## src/rtl/xb_wr_framer.sv

```systemverilog
// Xillybus write-stream framer: strips a magic/length header, forwards payload
// words to the write FIFO with one cycle of latency, and keeps frame statistics.
module xb_wr_framer #(
  parameter int          WIDTH = 32,
  parameter logic [15:0] MAGIC = 16'hB10C,
  parameter int          DELAY = 1
) (
  input  logic             BUS_CLK,
  input  logic             RESET,
  input  logic             xb_wr_open,
  input  logic             xb_wr_wren,
  input  logic [WIDTH-1:0] xb_wr_data,
  output logic             xb_wr_full,
  output logic [WIDTH-1:0] fifo_din,
  output logic             fifo_wren,
  input  logic             fifo_almost_full,
  output logic             frame_done,
  output logic             frame_err,
  output logic [15:0]      n_frame,
  output logic [31:0]      n_word
);

  typedef enum logic [1:0] {
    IDLE,
    PAYLOAD,
    ERR
  } state_t;

  state_t      state;
  state_t      state_next;
  logic [15:0] remaining;
  logic [15:0] remaining_next;
  logic        fwd;
  logic        done_set;
  logic        err_set;
  logic        err_clr;
  logic        last_word;
  logic [15:0] hdr_magic;
  logic [15:0] hdr_len;

  // DELAY only matters to behavioural models of this block; these registers are zero-delay.
  if (DELAY < 0) begin : g_delay_unused
  end

  assign hdr_magic = xb_wr_data[31:16];
  assign hdr_len   = xb_wr_data[15:0];
  assign last_word = xb_wr_wren && (remaining == 16'd1);

  // In ERR the host must be able to drain its stream, so backpressure is dropped.
  assign xb_wr_full = RESET | ((state != ERR) & fifo_almost_full);

  // NOTE: every signal driven here gets a default first, so no path can infer a latch.
  always_comb begin
    state_next     = state;
    remaining_next = remaining;
    fwd            = 1'b0;
    done_set       = 1'b0;
    err_set        = 1'b0;
    err_clr        = 1'b0;

    case (state)
      IDLE: begin
        if (xb_wr_wren) begin
          if (hdr_magic == MAGIC) begin
            err_clr = 1'b1;
            if (hdr_len == 16'd0) begin
              done_set = 1'b1;
            end else begin
              remaining_next = hdr_len;
              state_next     = PAYLOAD;
            end
          end else begin
            err_set    = 1'b1;
            state_next = ERR;
          end
        end
      end

      PAYLOAD: begin
        if (xb_wr_wren) begin
          fwd            = 1'b1;
          remaining_next = remaining - 16'd1;
          if (last_word) begin
            done_set   = 1'b1;
            state_next = IDLE;
          end
        end
        // A stream closing on the very word that completes the frame is not a truncation.
        if (!xb_wr_open && !last_word) begin
          err_set        = 1'b1;
          remaining_next = 16'd0;
          state_next     = IDLE;
        end
      end

      ERR: begin
        if (!xb_wr_open) begin
          state_next = IDLE;
        end
      end

      default: begin
        state_next = IDLE;
      end
    endcase
  end

  // NOTE: sequential state uses non-blocking assignments so all registers update together.
  always_ff @(posedge BUS_CLK) begin
    if (RESET) begin
      state     <= IDLE;
      remaining <= 16'd0;
    end else begin
      state     <= state_next;
      remaining <= remaining_next;
    end
  end

  always_ff @(posedge BUS_CLK) begin
    if (RESET) begin
      fifo_wren  <= 1'b0;
      fifo_din   <= '0;
      frame_done <= 1'b0;
      frame_err  <= 1'b0;
      n_frame    <= 16'd0;
      n_word     <= 32'd0;
    end else begin
      fifo_wren  <= fwd;
      frame_done <= done_set;
      if (fwd) begin
        fifo_din <= xb_wr_data;
        n_word   <= n_word + 32'd1;
      end
      if (done_set) begin
        n_frame <= n_frame + 16'd1;
      end
      if (err_set) begin
        frame_err <= 1'b1;
      end else if (err_clr) begin
        frame_err <= 1'b0;
      end
    end
  end

endmodule
```

## config.mk

```make
export PLATFORM = ihp-sg13g2
export DESIGN_NAME = xb_wr_framer
export DESIGN_NICKNAME = d
export VERILOG_FILES = /design/src/rtl/xb_wr_framer.sv
export SDC_FILE = /design/constraint.sdc
export NUM_CORES = 1
export LEC_CHECK = 0
export BUFFER_PORTS_ARGS = -buffer_cell sg13g2_buf_2
export CORE_MARGIN = 24
export CORE_UTILIZATION = 45
export DETAILED_ROUTE_END_ITERATION = 16
export PLACE_DENSITY = 0.8
export REMOVE_ABC_BUFFERS = 1
export SYNTH_ARGS = -nofsm -noshare
export SYNTH_HDL_FRONTEND = slang
export SYNTH_SLANG_ARGS = --single-unit
```

## constraint.sdc

```tcl
create_clock -name BUS_CLK -period 1.9 [get_ports BUS_CLK]
set_clock_uncertainty 0.05 [all_clocks]
set_input_delay 0.38 -clock BUS_CLK [delete_from_list [all_inputs] [get_ports BUS_CLK]]
set_output_delay 0.38 -clock BUS_CLK [all_outputs]
set_load 0.02 [all_outputs]
```

== Yosys cells after proc, flatten, opt, wreduce, memory -nomap -nowiden ==
Index checks and enable logic that the tools add are counted.
W data, S select, Z words.

* Flip-flop bits (word level): 101
* Latch bits: 0
* RAM bits: 0
* Bits in read-only memories: 0
* Bits of input ports: 37
* Memories kept: 0

* Add/subtract/negate cells: 3
* Multipliers: 0
* Divide/modulo/power cells: 0
* $lt $le $gt $ge: 0
* Equality and inequality tests: 12
* Shifts and indexed selects: 0
* Muxes and demuxes: 31
* Bitwise gates (word level): 2
* Reductions and logical operators: 10

{| class="wikitable"
|+ Operator list
! kind !! number
|-
| $mux W16 || 5
|-
| $add A32 B1 Y32 const B || 1
|-
| $pmux W16 S2 || 1
|-
| $add A16 B1 Y16 const B || 1
|-
| $eq A16 B1 Y1 const B || 1
|-
| $eq A16 B16 Y1 const B || 1
|-
| $logic_not A16 Y1 || 1
|-
| $sub A16 B1 Y16 const B || 1
|-
| $mux W1 || 15
|-
| $mux W2 || 7
|-
| $ne A2 B2 Y1 const B || 5
|-
| $reduce_and A5 Y1 || 2
|-
| $ne A3 B3 Y1 const B || 3
|-
| $pmux W2 S3 || 1
|-
| $pmux W1 S2 || 2
|-
| $reduce_bool A2 Y1 || 2
|-
| $eq A2 B1 Y1 const B || 1
|-
| $eq A2 B2 Y1 const B || 1
|-
| $logic_and A1 B1 Y1 || 2
|-
| $logic_not A1 Y1 || 2
|-
| $logic_not A2 Y1 || 1
|-
| $and A1 B1 Y1 || 1
|-
| $or A1 B1 Y1 || 1
|}

== Logic depth before layout (Yosys ltp) ==
Gate-level depths: netlist of the first run.

* Word-level depth: 7
* Depth in mapped cells: 10
* Mapped depth without buffers: 6

== Least setup slack after synthesis of the first run ==
OpenSTA, ideal clock, no wires.

* Path kind: input port to flip-flop
* From: in xb_wr_data[24]
* To: reg remaining[6]
* Library setup time: 127 ps
* Arrival time: 1355 ps
* Path slack: 368 ps
* Cell stages on the path: 7
* Path buffers: 1
* Cell sequence: nor2b_1 nand4_1 nand3b_1 a221oi_1 buf_8 nand3b_1 o21ai_1

* Word-level cells in the longest chain between the ends: 3

{| class="wikitable"
|+ Ends and longest elaborated chain
! item !! line !! text
|-
| start, declared || 12 || <nowiki>input logic [WIDTH-1:0] xb_wr_data,</nowiki>
|-
| $eq A16 B16 Y1 || 64 || <nowiki>if (hdr_magic == MAGIC) begin</nowiki>
|-
| $ne A2 B2 Y1 (no source line) || n/a ||
|-
| $reduce_and A5 Y1 (no source line) || n/a ||
|-
| end signal, assigned || 115 || <nowiki>remaining <= remaining_next;</nowiki>
|-
| end, declared || 31 || <nowiki>logic [15:0] remaining;</nowiki>
|}

No other way between the ends.
A chain may end at the register's enable or synchronous reset.

== Worst setup path after layout of the first run ==
* From: reg state[0]
* To: reg n_word[31]

* Word-level cells in the longest chain between the ends: 2

{| class="wikitable"
|+ Ends and longest elaborated chain
! item !! line !! text
|-
| start, declared || 29 || <nowiki>state_t state;</nowiki>
|-
| start signal, assigned || 114 || <nowiki>state <= state_next;</nowiki>
|-
| $eq A2 B1 Y1 || 61 || <nowiki>case (state)</nowiki>
|-
| $mux W1 || 61 ||
|-
| end signal, assigned || 132 || <nowiki>n_word <= n_word + 32'd1;</nowiki>
|-
| end, declared || 20 || <nowiki>output logic [31:0] n_word</nowiki>
|}

No other way between the ends.

==> results.cfg, run 1 <==
[sta]
period_needed_ps = 1600
drv_fanout = 1
finalMaxSlewViolations = 0
period_share_pct = 84.3
hold_viol_final = 0
tightest_slew_ps = 342
fin_ws_ps = 298
fmax_mhz = 624
final-setup-viol-count = 0
rsz0062_at_grt = false
max_slew_margin_pct = 86.4

[outcome]
status = complete, but fails checks
violations = max-fanout violations

[worst_setup_path]
cp_data_required_time_ps = 2020
cp.arrival_ps = 1720
worstSetupPathType = flop to flop
endpoint_kind = flop
crit_path_start_kind = flop
crit_fanout = 8

[floorplanning]
dieWidth_um = 194
dieHeight_um = 194
taps = 0
dieArea_um2 = 37800
core_area_um2 = 21000
io_pins = 121
row_count = 38
initial_core_util_pct = 45.9

[global_route]
grt_max_degree = 17
grt_use_total_pct = 7.26
gr-total-overflow = 0
antenna_found_initial = 0
grt_pass1_vias = 4885
grt_pass1_wl_um = 32400

[min_path]
hold_path_class = input port to flop

[yosys]
syn_avg_cell_area_um2 = 16.0
ys_ff_latch = 101
yosysUniqueCellTypes = 33
yosys_warnings = 1
synth_commonest_cells = dfrbpq_1, nand2_1, a21oi_1
synth_area_leaders = dfrbpq_1, a21oi_1, nand2_1, nor2_1, o21ai_1
syn_inst = 603
ys_seq_area_share_pct = 51.2
synth_top_area_share_pct = 51.2
synth_flop_cell = dfrbpq_1
syn_area_um2 = 9660
yosysMostFrequentCell = dfrbpq_1
synth_top_cell_by_area = dfrbpq_1

[power]
vdd_drop_max_v = 0.00383
power.density_nw_per_um2 = 395
leakage_nw = 591
fin_total_pwr_w = 0.00493

[place]
pre_cts_ws_ps = 71.1
io_buffer_count = 120
dp_hpwl_um = 16500
dpl_cell_area_um2 = 11700
gp_congestion = 0.535

[route]
drt-pass1-iter-count = 5
drtIter0Drc = 298
viasPerCell = 5.43
post-route-drc-count = 0
wl_per_cell_um = 23.4
ant_nets = 0
vias = 4754
routed_wl_um = 20500

[cts]
clk_latency_ps = 300
cts_resized = 0
cts_buffer_depth = 2
cts_buffers = 17
ctsHtreeMaxLevel = 4
cts_tree = done
clkSinkCount = 101
postCtsSetupRepairBufs = 0
clk_pin_slew_ps = 30
cts-root-buf = buf_8
cts_hold_buffers = 0

[final_layout]
syn_to_final_growth_pct = 29.3
stdcell_area_um2 = 12500
nNetsFinal = 904
antenna_cells = 0
drive_above_1_share_pct = 17.5

[run]
maxCapViolCount = 0
state kept, by name, indices dropped and copies added, names as in the netlist:
signal and count:
frame_err 1, fifo_din 32, n_frame 16, fifo_wren 1, remaining 16, frame_done 1, state 2, n_word 32
final timing paths:
check	depth (start not counted)	slack, ps	start	endpoint
worst max-delay path	7	300	state[0]	n_word[31]
worst min-delay path	3	210	xb_wr_data[22]	fifo_din[22]
worst max register to register	7	300	state[0]	n_word[31]
worst min register to register	2	240	fifo_din[30]	fifo_din[30]
routing by layer:
layer   vias up  global-route usage [%]  wire [µm]
Metal2     2077                    17.6      10500
Metal1     2575                       -          -
Metal5        -                       0          1
Metal4        2                  0.0345        632
Metal3      100                    12.0       9370
cell type report:
type	count	area [µm²]
fillers	1168	8550
flip-flops and latches	101	4950
multi-input cells	447	4290
repair buffers	184	1620
clock buffers	17	749
tie cells	101	733
inverters	15	81.6
clock inverters	11	59.9
worst max-delay path, stage by stage (launching register included):
cell and delay [ps]:
dfrbpq_1 260, nand3b_1 170, buf_4 140, nor4_2 150, and4_1 280, and4_1 240, nand3_1 110, a21oi_1 80
power breakdown:
| part | internal, W | switching (W) |
|---|---|---|
| registers | 0.00288 | 0.00000133 |
| logic | 0.0000469 | 0.0000812 |
| clock network | 0.00128 | 0.000639 |
| total | 0.00420 | 0.000721 |
through the flow:
stage	TNS (ps)	utilization, %	hold slack [ps]	instances
final	0	59.4	208	876
after global placement	0	55.5	235	848
after floorplan	-9580	-	237	664
after global routing	0	59.4	163	876
after detailed placement	0	55.5	240	848
after CTS	0	59.4	187	876
layout by cell type, fill, tap and decap left out:
cell type,n
a21o_1,3
a21oi_1,80
a221oi_1,3
a22oi_1,2
and2_1,13
and3_1,3
and4_1,7
buf_1,53
buf_16,16
buf_2,125
buf_4,4
buf_8,3
dfrbpq_1,101
inv_1,26
mux2_1,9
nand2_1,91
nand2_2,1
nand2b_1,12
nand3_1,20
nand3b_1,6
nand4_1,11
nor2_1,59
nor2b_1,7
nor3_1,13
nor3_2,1
nor4_1,11
nor4_2,3
o21ai_1,36
or2_1,8
or3_1,16
or4_1,1
tiehi,101
xnor2_1,12
xor2_1,19
cells by family after synthesis:
| kind of cell | share of synthesized area [%] |
|---|---|
| simple gates | 26.1 |
| other cells | 0.0752 |
| buf+inv | 4.30 |
| xor+xnor | 4.66 |
| mux | 1.69 |
| compound gates | 12.0 |
| flops | 51.2 |
(Power assumes the default switching activity.)
==> run 2, diff against run 1 <==
Settings changed: PLACE_DENSITY 0.8 to 0.83.
Clock period 1.9 ns to 1.3 ns, I/O delays scaled along.
==> run 2 against run 1 <==
The flow finishes with violations (max-fanout violations, negative setup slack). Largest power group unchanged. Worst setup slack lost 470 ps. Clock power rose by 47%. Die area unchanged. Sequential power increased by 46%. Power is 47% higher. Highest routed layer unchanged. First-iteration DRC count up 15%. Non-clock buffer count rose by 129. Sequential cell count stayed put. Critical path depth rose by 3. Via count up 12%. Sequential share of layout area fell by 4.2 points.
==> results.cfg, run 2 (synthesized netlist as in run 1, its figures left out) <==
[outcome]
status = complete, but fails checks
violations = max-fanout violations, negative setup slack

[worst_setup_path]
crit_path_start_kind = flop
worstSetupPathType = flop to flop
endpoint_kind = flop
cp.arrival_ps = 1600
cp_data_required_time_ps = 1420
crit_fanout = 8

[route]
vias = 5345
routed_wl_um = 23500
drtIter0Drc = 342
wl_metal2_um = 13000
wl_metal4_um = 730
viasPerCell = 5.32
ant_nets = 0
drt-pass1-iter-count = 5
post-route-drc-count = 0
wl_metal3_um = 9760
wl_per_cell_um = 23.4

[final_layout]
drive_above_1_share_pct = 23.3
regArea_um2 = 4950
nNetsFinal = 1033
reg.largest.list = fifo_din (32), n_word (32)
syn_to_final_growth_pct = 44.6
fillers = 1044
multi_input_comb_area_um2 = 4510
stdcell_area_um2 = 14000
antenna_cells = 0
final_cell_mix = buf_2, buf_1, tiehi, dfrbpq_1, nand2_1

[sta]
period_needed_ps = 1470
finalMaxSlewViolations = 0
fmax_mhz = 679
fin_hold_ws_ps = 91.0
hold_viol_final = 0
period_share_pct = 113
fin_ws_ps = -173
max_slew_margin_pct = 91.0
rsz0062_at_grt = true
drv_fanout = 1
final-setup-viol-count = 44
tightest_slew_ps = 226

[global_route]
gr-total-overflow = 0
grt_pass1_vias = 5351
grt_max_degree = 17
grt_pass1_wl_um = 35600
antenna_found_initial = 0
grt_use_total_pct = 8.06

[floorplanning]
dieArea_um2 = 37800
taps = 0
io_pins = 121
row_count = 38
initial_core_util_pct = 45.9
core_area_um2 = 21000
dieWidth_um = 194
dieHeight_um = 194

[power]
power.density_nw_per_um2 = 520
vdd_drop_max_v = 0.0166
leakage_nw = 531

[cts]
cts-root-buf = buf_8
cts_buffer_depth = 2
clk_latency_ps = 300
ctsHtreeMaxLevel = 4
clkSinkCount = 101
clk_pin_slew_ps = 30
cts_buffers = 17
cts_tree = done

[min_path]
hold_path_class = input port to flop

[place]
io_buffer_count = 120
dpl_cell_area_um2 = 12600
dp_hpwl_um = 18100
gp_congestion = 0.520

[run]
maxCapViolCount = 0
## run 2: what timing repair did
action	4_1_cts	5_1_grt
hold buffers	0	0
resized for setup	45	26
pin swaps	34	22
setup buffers	10	15
endpoints found under the setup margin	80	90
## run 2: worst paths after layout
check	slack (ps)	start	endpoint	depth (start not counted)
setup reg to reg	-170	remaining[3]	n_frame[12]	10
hold / removal	90	xb_wr_data[19]	fifo_din[19]	3
setup / recovery	-170	remaining[3]	n_frame[12]	10
hold reg to reg	240	fifo_din[7]	fifo_din[7]	2
## run 2: layout make-up
| class | count | share of cell area (%) |
|---|---|---|
| clock inverters | 11 | 0.429 |
| flip-flops and latches | 101 | 35.5 |
| repair buffers | 313 | 20.6 |
| clock buffers | 17 | 5.37 |
| tie cells | 101 | 5.25 |
| inverters | 15 | 0.598 |
| multi-input cells | 447 | 32.3 |
## run 2: worst max-delay path: stages, from the launching register on
cell and delay, ps:
dfrbpq_1 180, nor4_2 200, buf_1 120, nand3_1 90, buf_1 100, nor3_2 70
o21ai_1 120, buf_4 120, buf_8 80, or3_1 140, a21oi_2 70
## run 2: layer usage
layer | GRT usage [%] | share of wire (%)
Metal5 | 0 | 0.094
Metal4 | 0.0345 | 3.1
Metal3 | 11.8 | 42
Metal2 | 21.5 | 55
## run 2: where the power goes
| part | internal (W) | switching [W] |
|---|---|---|
| sequential | 0.00421 | 0.00000113 |
| clock | 0.00187 | 0.000950 |
| combinational | 0.0000989 | 0.000137 |
## run 2: through the flow
step	instances	total power, W	setup slack (ps)	util (%)	setup TNS, ps
CTS	992	0.00729	-89.1	65.4	-1450
floorplan	664	0.00432	-858	-	-51040
finish	1005	0.00726	-173	66.4	-4400
global placement	954	0.00446	-391	59.9	-15680
global route	1005	0.00744	-263	66.4	-9280
detailed placement	954	0.00446	-425	59.9	-18180
